===== src/rtl/vmicro16_uart_rx_apb.sv =====
// vmicro16_uart_rx_apb: 8N1 UART receiver with RX FIFO and APB slave registers.
// Optional even parity bit (8E1) when VMICRO16_UART_RX_PARITY_EN is defined.
module vmicro16_uart_rx_apb #(
    parameter int CLK_HZ     = 50000000,
    parameter int BAUD       = 115200,
    parameter int FIFO_DEPTH = 8,
    parameter int DATA_WIDTH = 16
) (
    input  logic                  clk,
    input  logic                  reset,
    input  logic                  rxd,
    input  logic [1:0]            S_PADDR,
    input  logic                  S_PWRITE,
    input  logic                  S_PSELx,
    input  logic                  S_PENABLE,
    input  logic [DATA_WIDTH-1:0] S_PWDATA,
    output logic [DATA_WIDTH-1:0] S_PRDATA,
    output logic                  S_PREADY,
    output logic                  irq_rx
);
    localparam int CPB  = CLK_HZ / BAUD;
    localparam int CW   = $clog2(CPB);
    localparam int AW   = $clog2(FIFO_DEPTH);
    localparam int CNTW = AW + 1;
    typedef enum logic [2:0] {IDLE, START, DATA, PARITY, STOP} state_t;
`ifdef VMICRO16_UART_RX_PARITY_EN
    localparam state_t AFTER_DATA = PARITY;
`else
    localparam state_t AFTER_DATA = STOP;
`endif
    logic [1:0]      sync_q;
    logic            rxs, done;
    state_t          state_q, state_d;
    logic [CW-1:0]   cnt_q, cnt_d;
    logic [2:0]      bit_q, bit_d;
    logic [7:0]      shift_q, shift_d;
    logic            push_q, push_d, bad_q, bad_d, fe_set, pe_set;
    logic [7:0]      mem [FIFO_DEPTH];
    logic [AW-1:0]   rd_q, wr_q;
    logic [CNTW-1:0] count_q;
    logic            fe_q, ov_q, pe_q;
    logic            empty, full, pop, push_ok, ctrl_wr, flush;
    logic [DATA_WIDTH-1:0] status;
    logic            unused_wdata;

    assign rxs  = sync_q[1];
    assign done = cnt_q == '0;

    always_comb begin
        state_d = state_q;
        cnt_d   = done ? cnt_q : cnt_q - 1'b1;
        bit_d   = bit_q;
        shift_d = shift_q;
        bad_d   = bad_q;
        push_d  = 1'b0;
        fe_set  = 1'b0;
        pe_set  = 1'b0;
        case (state_q)
            IDLE: if (!rxs) begin
                state_d = START;
                cnt_d   = CW'(CPB / 2 - 1);
                bad_d   = 1'b0;
            end
            START: if (done) begin
                state_d = rxs ? IDLE : DATA;
                cnt_d   = CW'(CPB - 1);
                bit_d   = '0;
            end
            DATA: if (done) begin
                shift_d = {rxs, shift_q[7:1]};
                cnt_d   = CW'(CPB - 1);
                bit_d   = bit_q + 3'd1;
                state_d = bit_q == 3'd7 ? AFTER_DATA : DATA;
            end
            PARITY: if (done) begin
                cnt_d   = CW'(CPB - 1);
                state_d = STOP;
                pe_set  = rxs != ^shift_q;
                bad_d   = rxs != ^shift_q;
            end
            STOP: if (done) begin
                // back to IDLE at mid-stop so a back-to-back start bit is caught
                state_d = IDLE;
                push_d  = rxs & !bad_q;
                fe_set  = !rxs;
            end
            default: state_d = IDLE;
        endcase
    end

    assign empty   = count_q == '0;
    assign full    = count_q == CNTW'(FIFO_DEPTH);
    assign pop     = S_PSELx & S_PENABLE & !S_PWRITE & (S_PADDR == 2'd0) & !empty;
    assign push_ok = push_q & (!full | pop);
    assign ctrl_wr = S_PSELx & S_PENABLE & S_PWRITE & (S_PADDR == 2'd2);
    assign flush   = ctrl_wr & S_PWDATA[2];

    always_ff @(posedge clk or posedge reset) begin
        if (reset) begin
            sync_q  <= 2'b11;
            state_q <= IDLE;
            cnt_q   <= '0;
            bit_q   <= '0;
            shift_q <= '0;
            push_q  <= 1'b0;
            bad_q   <= 1'b0;
            fe_q    <= 1'b0;
            ov_q    <= 1'b0;
            pe_q    <= 1'b0;
            rd_q    <= '0;
            wr_q    <= '0;
            count_q <= '0;
        end else begin
            sync_q  <= {sync_q[0], rxd};
            state_q <= state_d;
            cnt_q   <= cnt_d;
            bit_q   <= bit_d;
            shift_q <= shift_d;
            push_q  <= push_d;
            bad_q   <= bad_d;
            fe_q    <= fe_set | (fe_q & !(ctrl_wr & S_PWDATA[0]));
            ov_q    <= (push_q & full & !pop) | (ov_q & !(ctrl_wr & S_PWDATA[1]));
            pe_q    <= pe_set | (pe_q & !(ctrl_wr & S_PWDATA[3]));
            rd_q    <= flush ? '0 : rd_q + AW'(pop);
            wr_q    <= flush ? '0 : wr_q + AW'(push_ok);
            count_q <= flush ? '0 : count_q + CNTW'(push_ok) - CNTW'(pop);
        end
    end

    always_ff @(posedge clk) begin
        if (push_ok && !flush) mem[wr_q] <= shift_q;
    end

    assign status = DATA_WIDTH'({4'(count_q), 3'b000, pe_q, ov_q, fe_q, full, empty});
    assign S_PRDATA = !S_PSELx ? '0 :
                      S_PADDR == 2'd0 ? (empty ? '0 : DATA_WIDTH'(mem[rd_q])) :
                      S_PADDR == 2'd1 ? status : '0;
    assign S_PREADY = 1'b1;
    assign irq_rx   = !empty;
    assign unused_wdata = ^S_PWDATA[DATA_WIDTH-1:4];
endmodule


===== config.mk =====
export PLATFORM = ihp-sg13g2
export DESIGN_NAME = vmicro16_uart_rx_apb
export DESIGN_NICKNAME = d
export VERILOG_FILES = /design/src/rtl/vmicro16_uart_rx_apb.sv
export SDC_FILE = /design/constraint.sdc
export NUM_CORES = 1
export LEC_CHECK = 0
export ABC_AREA = 1
export BUFFER_PORTS_ARGS = -buffer_cell sg13g2_buf_4
export CORE_MARGIN = 20
export CORE_UTILIZATION = 60
export DETAILED_ROUTE_END_ITERATION = 8
export PLACE_DENSITY = 0.82
export SLEW_MARGIN = 30
export SYNTH_ARGS = -nofsm -noshare
export SYNTH_HDL_FRONTEND = slang
export SYNTH_SLANG_ARGS = --single-unit
export TNS_END_PERCENT = 10

===== constraint.sdc =====
create_clock -name clk -period 1.7 [get_ports clk]
set_input_delay 0.34 -clock clk [delete_from_list [all_inputs] [get_ports clk]]
set_output_delay 0.34 -clock clk [all_outputs]
set_load 0.05 [all_outputs]

==> metrics.log, run 1 <==
INFO  metric synth.top_cells.by_area = dfrbpq_1 (53%), o21ai_1 (11%), nand2_1 (7.1%), nand3_1 (3.6%), inv_1 (3.3%)
INFO  metric clkSlewWorstSetupHoldPaths = 40 ps
INFO  metric hold_end = sync_q[0]
INFO  metric syn-cell-area = 9560 um2
INFO  metric drv_cap = 0
INFO  metric antenna_found_initial = 0
INFO  metric power.share.switching = 23.1%
INFO  metric design.portCount = 42
INFO  metric yosys_warning_total = 1
INFO  metric number_of_cts_inserted_buffers = 17
INFO  metric metal4_length = 626 um
INFO  metric totalPowerFinal = 6.38 mW
INFO  metric worst-slew-pin-transition = 239 ps
INFO  metric start_util = 62.8%
INFO  metric unrepaired_setup_endpoints_after_global_routing = yes
INFO  metric final.setup.worst_slack = 75.2 ps
INFO  metric floorplan.rows = 32
INFO  metric ys_ff_latch = 104
INFO  metric rr_worst_depth = 10
INFO  metric p_seq_share = 58.3%
INFO  metric final_min_period_over_clock_period = 95.6%
INFO  metric pre_cts_ws = 81.5 ps
INFO  metric cp_arrival = 1280 ps
INFO  metric die-width = 166 um
INFO  metric place.detailed.hpwl = 12.0 mm
INFO  metric area_of_the_die = 27,600 um2
INFO  metric cts_hold_repair.buffers = 0
INFO  metric post_synth_num_cell_types = 32
INFO  metric setup_viol = 0
INFO  metric fillers = 706
INFO  metric cp.required = 1360 ps
INFO  metric worstSetupEndpointType = output port
INFO  metric synthDominantAreaCellType = dfrbpq_1
INFO  metric finish.cell_count_without_fillers = 743
INFO  metric tritoncts_clock_tree = built
INFO  metric detail_route.wirelength.metal2 = 8.36 mm
INFO  metric synth.avg_cell_area = 15.9 um2
INFO  metric type_of_the_setup_path_with_the_least_slack = reg -> out
INFO  metric r2r-end = shift_q[4]
INFO  metric detail_route.wirelength = 15.7 mm
INFO  metric number_of_cells_after_detailed_placement = 714
INFO  metric globalplace.congestion = 0.542
INFO  metric vdd_drop_max = 15,000 uV
INFO  metric io_buffers = 24
INFO  metric drive_above_1_share = 13.5%
INFO  metric drv_slew = 0
INFO  metric switching_power = 1.47 mW
INFO  metric hold_ws = 117 ps
INFO  metric timing.critical_path.cells = inv_1, nand3_1, and3_2, nand3_1, o21ai_1, buf_4
INFO  metric timing.max_slew.rel_slack = 90.5%
INFO  metric core_area = 15,200 um2
INFO  metric maximum_count_of_clock_buffers_along_a_single_path = 2
INFO  metric net_count_reported_at_finish = 761
INFO  metric cp_max_fanout = 6
INFO  metric worst_hold_path.num_cells = 2
INFO  metric flow.area_growth_from_synthesis = 15.6%
INFO  metric tap_cells = 0
INFO  metric hold_path.startpoint = rxd
INFO  metric number_of_max_fanout_violations_in_the_final_report = 1
INFO  metric htree_levels = 4
INFO  metric dr_wl_metal3 = 6.68 mm
INFO  metric vias_per_cell = 5.79
INFO  metric critical_path_buf_inv_count = 2
INFO  metric outcome = complete, but fails checks
INFO  metric die_height = 166 um
INFO  metric drt_pre_antenna_iters = 4
INFO  metric grt_first_pass_wirelength = 25.7 mm
INFO  metric grt_max_degree = 17
INFO  metric number_of_standard_cells_after_synthesis = 602
INFO  metric timing.reg2reg.setup_slack = 180 ps
INFO  metric power.share.clock = 20.6%
INFO  metric number_of_global_route_vias_before_repair = 4,263
INFO  metric critical_path.slowest_cell = dfrbpq_2
INFO  metric crit_path_frequent_cell = nand3_1
INFO  metric synth.top_cell.area_share = 53.3%
INFO  metric yosysSeqAreaShare = 53.3%
INFO  metric clk_latency = 340 ps
INFO  metric wire_per_inst = 21.1 um
INFO  metric r2r_start = cnt_q[0]
INFO  metric internal_power = 4.91 mW
INFO  metric finClkSkew = 4.83 ps
INFO  metric critical_path.max_stage_delay = 210 ps
INFO  metric drcViolationCount = 0
INFO  metric power_per_cell_area = 577 nW/um2
INFO  metric postSynth.topFlopCell = dfrbpq_1
INFO  metric p_leak = 325 nW
INFO  metric n_diodes = 0
INFO  metric critPathLaunchType = flop
INFO  metric violated_checks = fanout limit
INFO  metric holdCritPathClass = in -> reg
INFO  metric timing.final.crit_period = 1620 ps
INFO  metric cpLargestDelayFamily = simple AND/OR/NAND/NOR gates
INFO  metric ant_nets = 0
INFO  metric timing_hold_violations_final = 0
INFO  metric grt_overflow_total = 0
INFO  metric global_route.usage.total = 7.82%
INFO  metric max_freq = 615 MHz
INFO  metric fin_tns_setup = 0 ps
INFO  metric violation_count_after_the_first_detailed_routing_iteration = 198
INFO  metric share_comb_of_total_power = 21.2%
INFO  metric number_of_clock_sinks_seen_by_cts = 104
INFO  metric cts_root_buffer_type = buf_4
INFO  metric vias = 4,304
## power groups by stage
| stage | combinational (mW) | clock [mW] | sequential, mW |
|---|---|---|---|
| 2_1_floorplan | 0.914 | 0 | 3.70 |
| 3_3_place_gp | 1.10 | 0 | 3.73 |
| 3_5_place_dp | 1.14 | 0 | 3.74 |
| 4_1_cts | 1.19 | 1.34 | 3.71 |
| 5_1_grt | 1.49 | 1.44 | 3.73 |
| 6_report | 1.35 | 1.31 | 3.72 |
## synth_stat cells, types with 6 or more instances
cell / number
a21oi_1: 29
buf_8: 7
inv_1: 58
nand3_1: 38
o21ai_1: 119
nand2_2: 13
nand2b_1: 24
a21o_1: 6
dfrbpq_1: 104
xnor2_1: 15
nor3_1: 9
nand2_1: 94
buf_1: 19
nor2_1: 26
## sequential cells by signal, indices dropped and copies added (netlist names)
name	flops
bad_q	1
bit_q	3
cnt_q	9
count_q	4
fe_q	1
mem	64
ov_q	1
pe_q	1
push_q	1
rd_q	3
shift_q	8
state_q	3
sync_q	2
wr_q	3
## placed cells by master, fill, tap and decap left out
master	n
a21o_1	6
a21oi_2	7
nor2b_1	4
inv_2	4
dfrbpq_2	7
inv_1	63
a21oi_1	24
and3_1	2
nand4_1	1
buf_1	43
mux2_1	2
xor2_1	2
inv_8	2
nand2b_1	24
nor2_2	4
nor2_1	26
tiehi	65
and3_2	1
nand3_1	38
nor3_1	9
tielo	4
inv_4	2
xnor2_1	15
nand2_1	94
dfrbpq_1	97
nor4_1	1
a22oi_1	3
nand2_2	13
o21ai_1	119
nor2b_2	1
nor4_2	1
nand3b_1	1
buf_2	4
buf_4	27
buf_8	27
## final cells by class
type	instances	area, um2	area share (%)
clock inverters	8	43.5	0.394
multi-input cells	398	3630	32.9
inverters	63	386	3.50
tie cells	69	501	4.53
clock buffers	17	392	3.55
repair buffers	84	985	8.92
flip-flops and latches	104	5110	46.2
## per-layer routing
layer / vias to the layer above / track usage [%] / part of all wire (%)
Metal1: 2266 / - / -
Metal2: 1923 / 20.0 / 53
Metal3: 113 / 12.2 / 43
Metal4: 2 / 0.0485 / 4.0
Metal5: - / 0 / 0.13
## logic make-up (layout without fill, tap and decap cells)
kind of cell / after synthesis / count (layout) / share of synthesized area, %
simple gates: 220 / 220 / 19.2
compound gates: 159 / 159 / 15.5
flops: 104 / 104 / 53.3
buf+inv: 98 / 172 / 8.92
xor+xnor: 17 / 17 / 2.58
other cells: 2 / 69 / 0.152
mux: 2 / 2 / 0.380
## worst reg2reg max path, delay by kind of cell, from the launching register on
| family | cells | stage delay [ps] |
|---|---|---|
| compound gates | 1 | 110 |
| buf+inv | 3 | 270 |
| flops | 1 | 200 |
| simple gates | 6 | 810 |
## stage by stage
| step | instance area, um2 | utilization (%) |
|---|---|---|
| CTS | 10900 | 71.3 |
| global placement | 10300 | 68.0 |
| finish | 11000 | 72.6 |
| detailed placement | 10300 | 68.0 |
| floorplan | 10000 | - |
| global route | 11000 | 72.6 |
## worst max-delay path by stage
stage	slack (ps)	from	endpoint	cells after the start
floorplan	30	count_q[2]	S_PRDATA[0]	4
global placement	170	S_PSELx	mem[7][5]	10
detailed placement	80	S_PSELx	mem[7][5]	10
CTS	0.2	rd_q[0]	S_PRDATA[3]	9
global route	-30	rd_q[0]	S_PRDATA[1]	9
finish	80	count_q[0]	S_PRDATA[4]	6
## timing repair
item / CTS / global route
pin swaps: 1 / 8
gates resized for setup: 14 / 30
cloned: 0 / 0
endpoints found under the setup margin: 8 / 8
hold endpoints to repair: 0 / 0
setup buffers: 2 / 2
(Power assumes the default switching activity.)
==> run 2, diff against run 1 <==
--- a/config.mk
+++ b/config.mk
@@ -8,9 +8,9 @@
 export ABC_AREA = 1
 export BUFFER_PORTS_ARGS = -buffer_cell sg13g2_buf_4
 export CORE_MARGIN = 20
-export CORE_UTILIZATION = 60
+export CORE_UTILIZATION = 33
 export DETAILED_ROUTE_END_ITERATION = 8
-export PLACE_DENSITY = 0.82
+export GPL_ROUTABILITY_DRIVEN = 0
 export SLEW_MARGIN = 30
 export SYNTH_ARGS = -nofsm -noshare
 export SYNTH_HDL_FRONTEND = slang
==> run 2 against run 1 <==
  * The run still ends with fanout limit unresolved
  * Maximum frequency rose by 1.1%
  * Global-route usage is 2.9 points lower
  * Critical path type unchanged
  * Clock-buffer cell count unchanged
  * Hold slack better by 42 ps
  * Clock skew is essentially flat
==> metrics.log, run 2 (synthesis gave the netlist of run 1 again) <==
INFO  metric number_of_cts_inserted_buffers = 17 (unchanged)
INFO  metric layout_common_cells = o21ai_1 (119), dfrbpq_1 (99), nand2_1 (94)
INFO  metric grt_first_pass_wirelength = 25.3 mm (-1.7%)
INFO  metric vdd_drop_max = 12,900 uV (-14%)
INFO  metric holdCritPathClass = in -> reg
INFO  metric floorplan.rows = 44 (+38%)
INFO  metric timing_hold_violations_final = 0 (unchanged)
INFO  metric r2r-end = shift_q[7]
INFO  metric cp_max_fanout = 6 (unchanged)
INFO  metric grt_overflow_total = 0 (unchanged)
INFO  metric net_count_reported_at_finish = 764 (+0.39%)
INFO  metric number_of_max_fanout_violations_in_the_final_report = 1 (unchanged)
INFO  metric layout.cells.most_common = o21ai_1
INFO  metric grt_max_degree = 17 (unchanged)
INFO  metric critical_path_buf_inv_count = 2 (unchanged)
INFO  metric critPathLaunchType = flop
INFO  metric fillers = 1,788 (+150%)
INFO  metric rr_worst_depth = 11 (+1)
INFO  metric clk_latency = 300 ps (-40 ps)
INFO  metric cp_arrival = 1270 ps (about the same)
INFO  metric final.setup.worst_slack = 93.0 ps (+17.8 ps)
INFO  metric area_of_the_die = 44,200 um2 (+60%)
INFO  metric worstSetupStartpoint = count_q[3]
INFO  metric metal4_length = 456 um (-27%)
INFO  metric crit_cells = 6 (unchanged)
INFO  metric detail_route.wirelength.metal2 = 8.80 mm (+5.3%)
INFO  metric violated_checks = fanout limit
INFO  metric worst-slew-pin-transition = 359 ps (+120 ps)
INFO  metric type_of_the_setup_path_with_the_least_slack = reg -> out
INFO  metric global_route.usage.total = 4.89% (-2.9 points)
INFO  metric timing.reg2reg.setup_slack = 190 ps (about the same)
INFO  metric critical_path.max_stage_delay = 220 ps (about the same)
INFO  metric number_of_global_route_vias_before_repair = 4,193 (-1.6%)
INFO  metric drv_cap = 0 (unchanged)
INFO  metric drv_slew = 0 (unchanged)
INFO  metric largest_register_ff_count = 64 (unchanged)
INFO  metric finish.cell_count_without_fillers = 746 (+0.40%)
INFO  metric n_diodes = 0 (unchanged)
INFO  metric ant_nets = 0 (unchanged)
INFO  metric number_of_cells_after_detailed_placement = 719 (+0.70%)
INFO  metric die-width = 210 um (+26%)
INFO  metric critical_path.slowest_cell = dfrbpq_2
INFO  metric flow.area_growth_from_synthesis = 18.4%
INFO  metric r2r_start = cnt_q[0]
INFO  metric core_area = 28,300 um2 (+86%)
INFO  metric vias_per_cell = 5.55 (-4.2%)
INFO  metric drive_above_1_share = 13.0% (-0.46 points)
INFO  metric final_min_period_over_clock_period = 94.5% (-1.0 points)
INFO  metric registers.top_by_ff_count = mem
INFO  metric place.detailed.hpwl = 11.8 mm (-1.5%)
INFO  metric number_of_clock_sinks_seen_by_cts = 104 (unchanged)
INFO  metric io_buffers = 24 (unchanged)
INFO  metric dr_wl_metal3 = 6.36 mm (-4.8%)
INFO  metric pre_cts_ws = 114 ps (+32.9 ps)
INFO  metric critPathCapture = S_PRDATA[4]
INFO  metric timing.max_slew.rel_slack = 85.7% (-4.8 points)
INFO  metric crit_path_frequent_cell = nand3_1
INFO  metric unrepaired_setup_endpoints_after_global_routing = no
INFO  metric violation_count_after_the_first_detailed_routing_iteration = 185 (-6.6%)
INFO  metric clkSlewWorstSetupHoldPaths = 30 ps (about the same)
INFO  metric antenna_found_initial = 0 (unchanged)
INFO  metric cp.required = 1360 ps (about the same)
INFO  metric start_util = 33.8% (-29 points)
INFO  metric wire_per_inst = 20.9 um (-0.83%)
INFO  metric tritoncts_clock_tree = built
INFO  metric largest_registers = mem: 64 flops, cnt_q: 9 flops, shift_q: 8 flops
INFO  metric worstSetupEndpointType = output port
INFO  metric timing.critical_path.cells = inv_8, nand3_1, and3_2, nand3_1, o21ai_1, buf_4
INFO  metric htree_levels = 4 (unchanged)
INFO  metric cpLargestDelayFamily = simple AND/OR/NAND/NOR gates
INFO  metric power_per_cell_area = 628 nW/um2 (+8.8%)
INFO  metric setup_viol = 0 (unchanged)
INFO  metric cts_hold_repair.buffers = 0 (unchanged)
INFO  metric p_leak = 1110 nW (+240%)
INFO  metric drcViolationCount = 0 (unchanged)
INFO  metric dr.max_layer_used = Metal4
INFO  metric timing.final.crit_period = 1610 ps (-17.8 ps)
INFO  metric die_height = 210 um (+26%)
INFO  metric max_freq = 622 MHz (+1.1%)
INFO  metric outcome = complete, but fails checks
INFO  metric detail_route.wirelength = 15.6 mm (-0.43%)
INFO  metric drt_pre_antenna_iters = 4 (unchanged)
INFO  metric tap_cells = 0 (unchanged)
INFO  metric maximum_count_of_clock_buffers_along_a_single_path = 2 (unchanged)
INFO  metric vias = 4,142 (-3.8%)
INFO  metric cts_root_buffer_type = buf_8
INFO  metric finClkSkew = 4.42 ps (-0.418 ps)
INFO  metric design.portCount = 42 (unchanged)
[run 2: cell count changes in the layout (fill, tap and decap cells not counted), sizes merged]
| cell | before | now |
|---|---|---|
| buf | 101 | 104 |
[run 2: layout make-up]
type / count / area (um2) / share of cell area [%]
sequential: 104 / 5100 / 45.1
multi-input combinational: 398 / 3610 / 31.9
timing repair buffer: 87 / 925 / 8.18
clock buffer: 17 / 749 / 6.62
tie: 69 / 501 / 4.43
inverter: 63 / 386 / 3.42
clock inverter: 8 / 43.5 / 0.385
[run 2: power by group]
part	internal, mW	switching (mW)
sequential	3.61	0.108
clock	1.42	0.718
combinational	0.518	0.734
[run 2: layer usage]
layer   track usage [%]  up-vias
Metal1                -     2262
Metal2             12.7     1824
Metal3             7.43       56
Metal4                0        0
Metal5                0        -
[run 2: worst min-delay path by stage]
stage              start   endpoint  slack [ps]  depth (start not counted)
3_5_place_dp   sync_q[0]  sync_q[1]         180                          0
3_3_place_gp   sync_q[0]  sync_q[1]         190                          0
6_report             rxd  sync_q[0]         160                          2
4_1_cts              rxd  sync_q[0]         140                          2
5_1_grt              rxd  sync_q[0]         140                          2
2_1_floorplan  sync_q[0]  sync_q[1]         180                          0
[run 2: what timing repair did]
action | CTS | global route
setup buffers | 0 | 2
pin swaps | 1 | 3
resized for setup | 6 | 23
endpoints found under the setup margin | 8 | 8
[run 2: through the flow]
step | hold slack, ps | total power [mW] | area, um2 | util [%] | TNS, ps
final | 160 | 7.11 | 11300 | 40.0 | 0
after global routing | 142 | 7.39 | 11300 | 40.0 | 0
after CTS | 144 | 7.07 | 11200 | 39.7 | -5.48
after detailed placement | 184 | 4.91 | 10400 | 36.8 | 0
after global placement | 185 | 4.90 | 10400 | 36.8 | 0
after floorplan | 184 | 4.62 | 10000 | - | 0
==> run 3, diff against run 2 <==
--- a/config.mk
+++ b/config.mk
@@ -6,13 +6,13 @@
 export NUM_CORES = 1
 export LEC_CHECK = 0
 export ABC_AREA = 1
-export BUFFER_PORTS_ARGS = -buffer_cell sg13g2_buf_4
 export CORE_MARGIN = 20
 export CORE_UTILIZATION = 33
 export DETAILED_ROUTE_END_ITERATION = 8
+export DONT_BUFFER_PORTS = 1
 export GPL_ROUTABILITY_DRIVEN = 0
 export SLEW_MARGIN = 30
 export SYNTH_ARGS = -nofsm -noshare
 export SYNTH_HDL_FRONTEND = slang
 export SYNTH_SLANG_ARGS = --single-unit
-export TNS_END_PERCENT = 10
+export TNS_END_PERCENT = 20
==> run 3 against run 2 <==
  * The run still ends with fanout limit unresolved
  * Power decreased by 0.74%
  * Non-clock buffer count is 12 lower
  * Sequential share of layout area increased by 0.86 points
  * Clock skew barely moved
  * Critical path depth up 3
  * Hold slack got worse by 69 ps
  * Via count decreased by 1.9%
  * Cell count down 1.6%
  * Sequential power is essentially flat
  * Wire length fell by 1.5%
  * Global-route usage fell by 0.057 points
==> metrics.log, run 3 (synthesis gave the netlist of run 1 again) <==
INFO  metric outcome = complete, but fails checks
INFO  metric violated_checks = fanout limit
INFO  metric cp.required = 1360 ps (about the same)
INFO  metric timing.critical_path.cells = inv_4, buf_8, buf_2, a21oi_1, o21ai_1, nand3_1, nand3_1, o21ai_1, buf_4
INFO  metric pre_cts_ws = 172 ps (+57.7 ps)
INFO  metric grt_first_pass_wirelength = 24.8 mm (-1.9%)
INFO  metric tritoncts_clock_tree = built
INFO  metric area_of_the_die = 44,200 um2 (unchanged)
INFO  metric wire_per_inst = 21.0 um (+0.13%)
INFO  metric holdCritPathClass = in -> reg
INFO  metric final.setup.worst_slack = 106 ps (+13.0 ps)
INFO  metric fillers = 1,763 (-1.4%)
INFO  metric global_route.usage.total = 4.83% (-0.057 points)
INFO  metric largest_registers = mem: 64 flops, cnt_q: 9 flops, shift_q: 8 flops
INFO  metric setup_viol = 0 (unchanged)
INFO  metric finClkSkew = 3.93 ps (-0.491 ps)
INFO  metric drv_cap = 0 (unchanged)
INFO  metric share_comb_of_total_power = 17.1% (-0.5 points)
INFO  metric clkSlewWorstSetupHoldPaths = 30 ps (about the same)
INFO  metric critical_path.slowest_cell = dfrbpq_2
INFO  metric type_of_the_setup_path_with_the_least_slack = reg -> out
INFO  metric critical_path_buf_inv_count = 4 (+2)
INFO  metric worst-slew-pin-transition = 248 ps (-111 ps)
INFO  metric maximum_count_of_clock_buffers_along_a_single_path = 2 (unchanged)
INFO  metric power.share.switching = 21.8% (-0.19 points)
INFO  metric worstSetupEndpointType = output port
INFO  metric totalPowerFinal = 7.06 mW (-0.74%)
INFO  metric internal_power = 5.52 mW (-0.50%)
INFO  metric layout.cells.most_common = o21ai_1
INFO  metric core_area = 28,300 um2 (unchanged)
INFO  metric final-seq-area = 5110 um2 (about the same)
INFO  metric grt_overflow_total = 0 (unchanged)
INFO  metric flow.area_growth_from_synthesis = 16.3%
INFO  metric vias = 4,064 (-1.9%)
INFO  metric drt_pre_antenna_iters = 4 (unchanged)
INFO  metric die-width = 210 um (unchanged)
INFO  metric number_of_cts_inserted_buffers = 17 (unchanged)
INFO  metric vias_per_cell = 5.54 (-0.28%)
INFO  metric timing.final.crit_period = 1590 ps (-13.0 ps)
INFO  metric htree_levels = 4 (unchanged)
INFO  metric net_count_reported_at_finish = 752 (-1.6%)
INFO  metric n_diodes = 0 (unchanged)
INFO  metric drcViolationCount = 0 (unchanged)
INFO  metric critical_path.max_stage_delay = 200 ps (-20 ps)
INFO  metric number_of_global_route_vias_before_repair = 4,090 (-2.5%)
INFO  metric clk_latency = 300 ps (about the same)
INFO  metric start_util = 33.8% (unchanged)
INFO  metric vdd_drop_max = 7350 uV (-43%)
INFO  metric io_buffers = 0 (-100%)
INFO  metric multi_input_area = 3620 um2 (+0.45%)
INFO  metric cp_arrival = 1250 ps (-20 ps)
INFO  metric cpLargestDelayFamily = buffers and inverters
INFO  metric switching_power = 1.54 mW (-1.6%)
INFO  metric cts_root_buffer_type = buf_8
INFO  metric registers.top_by_ff_count = mem
INFO  metric floorplan.rows = 44 (unchanged)
INFO  metric final_min_period_over_clock_period = 93.8% (-0.77 points)
INFO  metric design.portCount = 42 (unchanged)
INFO  metric grt_max_degree = 17 (unchanged)
INFO  metric unrepaired_setup_endpoints_after_global_routing = yes
INFO  metric cts_hold_repair.buffers = 0 (unchanged)
INFO  metric power_per_cell_area = 635 nW/um2 (+1.1%)
INFO  metric number_of_clock_sinks_seen_by_cts = 104 (unchanged)
INFO  metric number_of_max_fanout_violations_in_the_final_report = 1 (unchanged)
INFO  metric layout_common_cells = o21ai_1 (119), dfrbpq_1 (97), nand2_1 (94)
INFO  metric violation_count_after_the_first_detailed_routing_iteration = 163 (-12%)
INFO  metric drv_slew = 0 (unchanged)
INFO  metric die_height = 210 um (unchanged)
INFO  metric p_seq_share = 52.8% (+0.5 points)
INFO  metric detail_route.wirelength = 15.4 mm (-1.5%)
INFO  metric cp_max_fanout = 8 (+2)
INFO  metric antenna_found_initial = 0 (unchanged)
INFO  metric p_leak = 1130 nW (+1.6%)
INFO  metric end_of_flow_core_utilization = 39.3% (-0.72 points)
INFO  metric timing_hold_violations_final = 0 (unchanged)
INFO  metric drive_above_1_share = 11.3% (-1.7 points)
INFO  metric tap_cells = 0 (unchanged)
INFO  metric place.detailed.hpwl = 11.7 mm (-0.75%)
INFO  metric critPathLaunchType = flop
INFO  metric largest_register_ff_count = 64 (unchanged)
INFO  metric ant_nets = 0 (unchanged)
INFO  metric power.share.clock = 30.1% (about the same)
INFO  metric timing.max_slew.rel_slack = 90.1% (+4.4 points)
INFO  metric max_freq = 627 MHz (+0.82%)
## run 3: cell count changes in the layout (fill, tap and decap cells not counted), moves of 2 or more
| cell | delta |
|---|---|
| dfrbpq_2 | +2 |
| buf_4 | -18 |
| dfrbpq_1 | -2 |
| buf_1 | +7 |
## run 3: power by group through the flow
| stage | Sequential [mW] | Combinational (mW) | Clock [mW] |
|---|---|---|---|
| finish | 3.72 | 1.21 | 2.13 |
| CTS | 3.71 | 1.16 | 2.17 |
| global placement | 3.74 | 1.12 | 0 |
| global route | 3.74 | 1.35 | 2.26 |
| floorplan | 3.70 | 0.914 | 0 |
| detailed placement | 3.74 | 1.14 | 0 |
## run 3: what timing repair did
action                     in CTS  in global routing
pin swaps                       1                  2
setup endpoints to repair       8                  8
cloned                          0                  0
setup buffers                   0                  3
hold endpoints to repair        0                  0
resized for setup              10                 18
## run 3: area by class of cell
type	instances	area share, %
Sequential cell	104	46.0
Multi-Input combinational cell	398	32.6
Clock buffer	17	6.74
Timing Repair Buffer	75	6.35
Tie cell	69	4.51
Inverter	63	3.44
Clock inverter	8	0.392
## run 3: per-stage QoR
step,setup TNS (ps),hold WS [ps],std cells,instance area [um2]
5_1_grt,-43.2,69.8,734,11100
3_5_place_dp,0,190,706,10200
4_1_cts,0,73.0,731,11000
2_1_floorplan,0,184,669,10000
6_report,0,90.5,734,11100
3_3_place_gp,0,187,706,10200
## run 3: path summary, 6_finish.rpt
| kind | startpoint | endpoint | slack (ps) | cells after the start |
|---|---|---|---|---|
| min reg2reg | sync_q[0] | sync_q[1] | 200 | 0 |
| max reg2reg | cnt_q[0] | shift_q[0] | 200 | 10 |
| max in group asynchronous | reset | rd_q[1] | 1030 | 3 |
| min in group asynchronous | reset | sync_q[0] | 290 | 1 |
| max | rd_q[2] | S_PRDATA[3] | 110 | 9 |
| min | rxd | sync_q[0] | 90 | 1 |
## run 3: routing by layer
metal / track usage, % / wire [um] / up-vias
Metal3: 7.41 / 6260 / 49
Metal4: 0.239 / 390 / 0
Metal1: - / - / 2239
Metal5: 0 / 0 / -
Metal2: 12.2 / 8740 / 1776
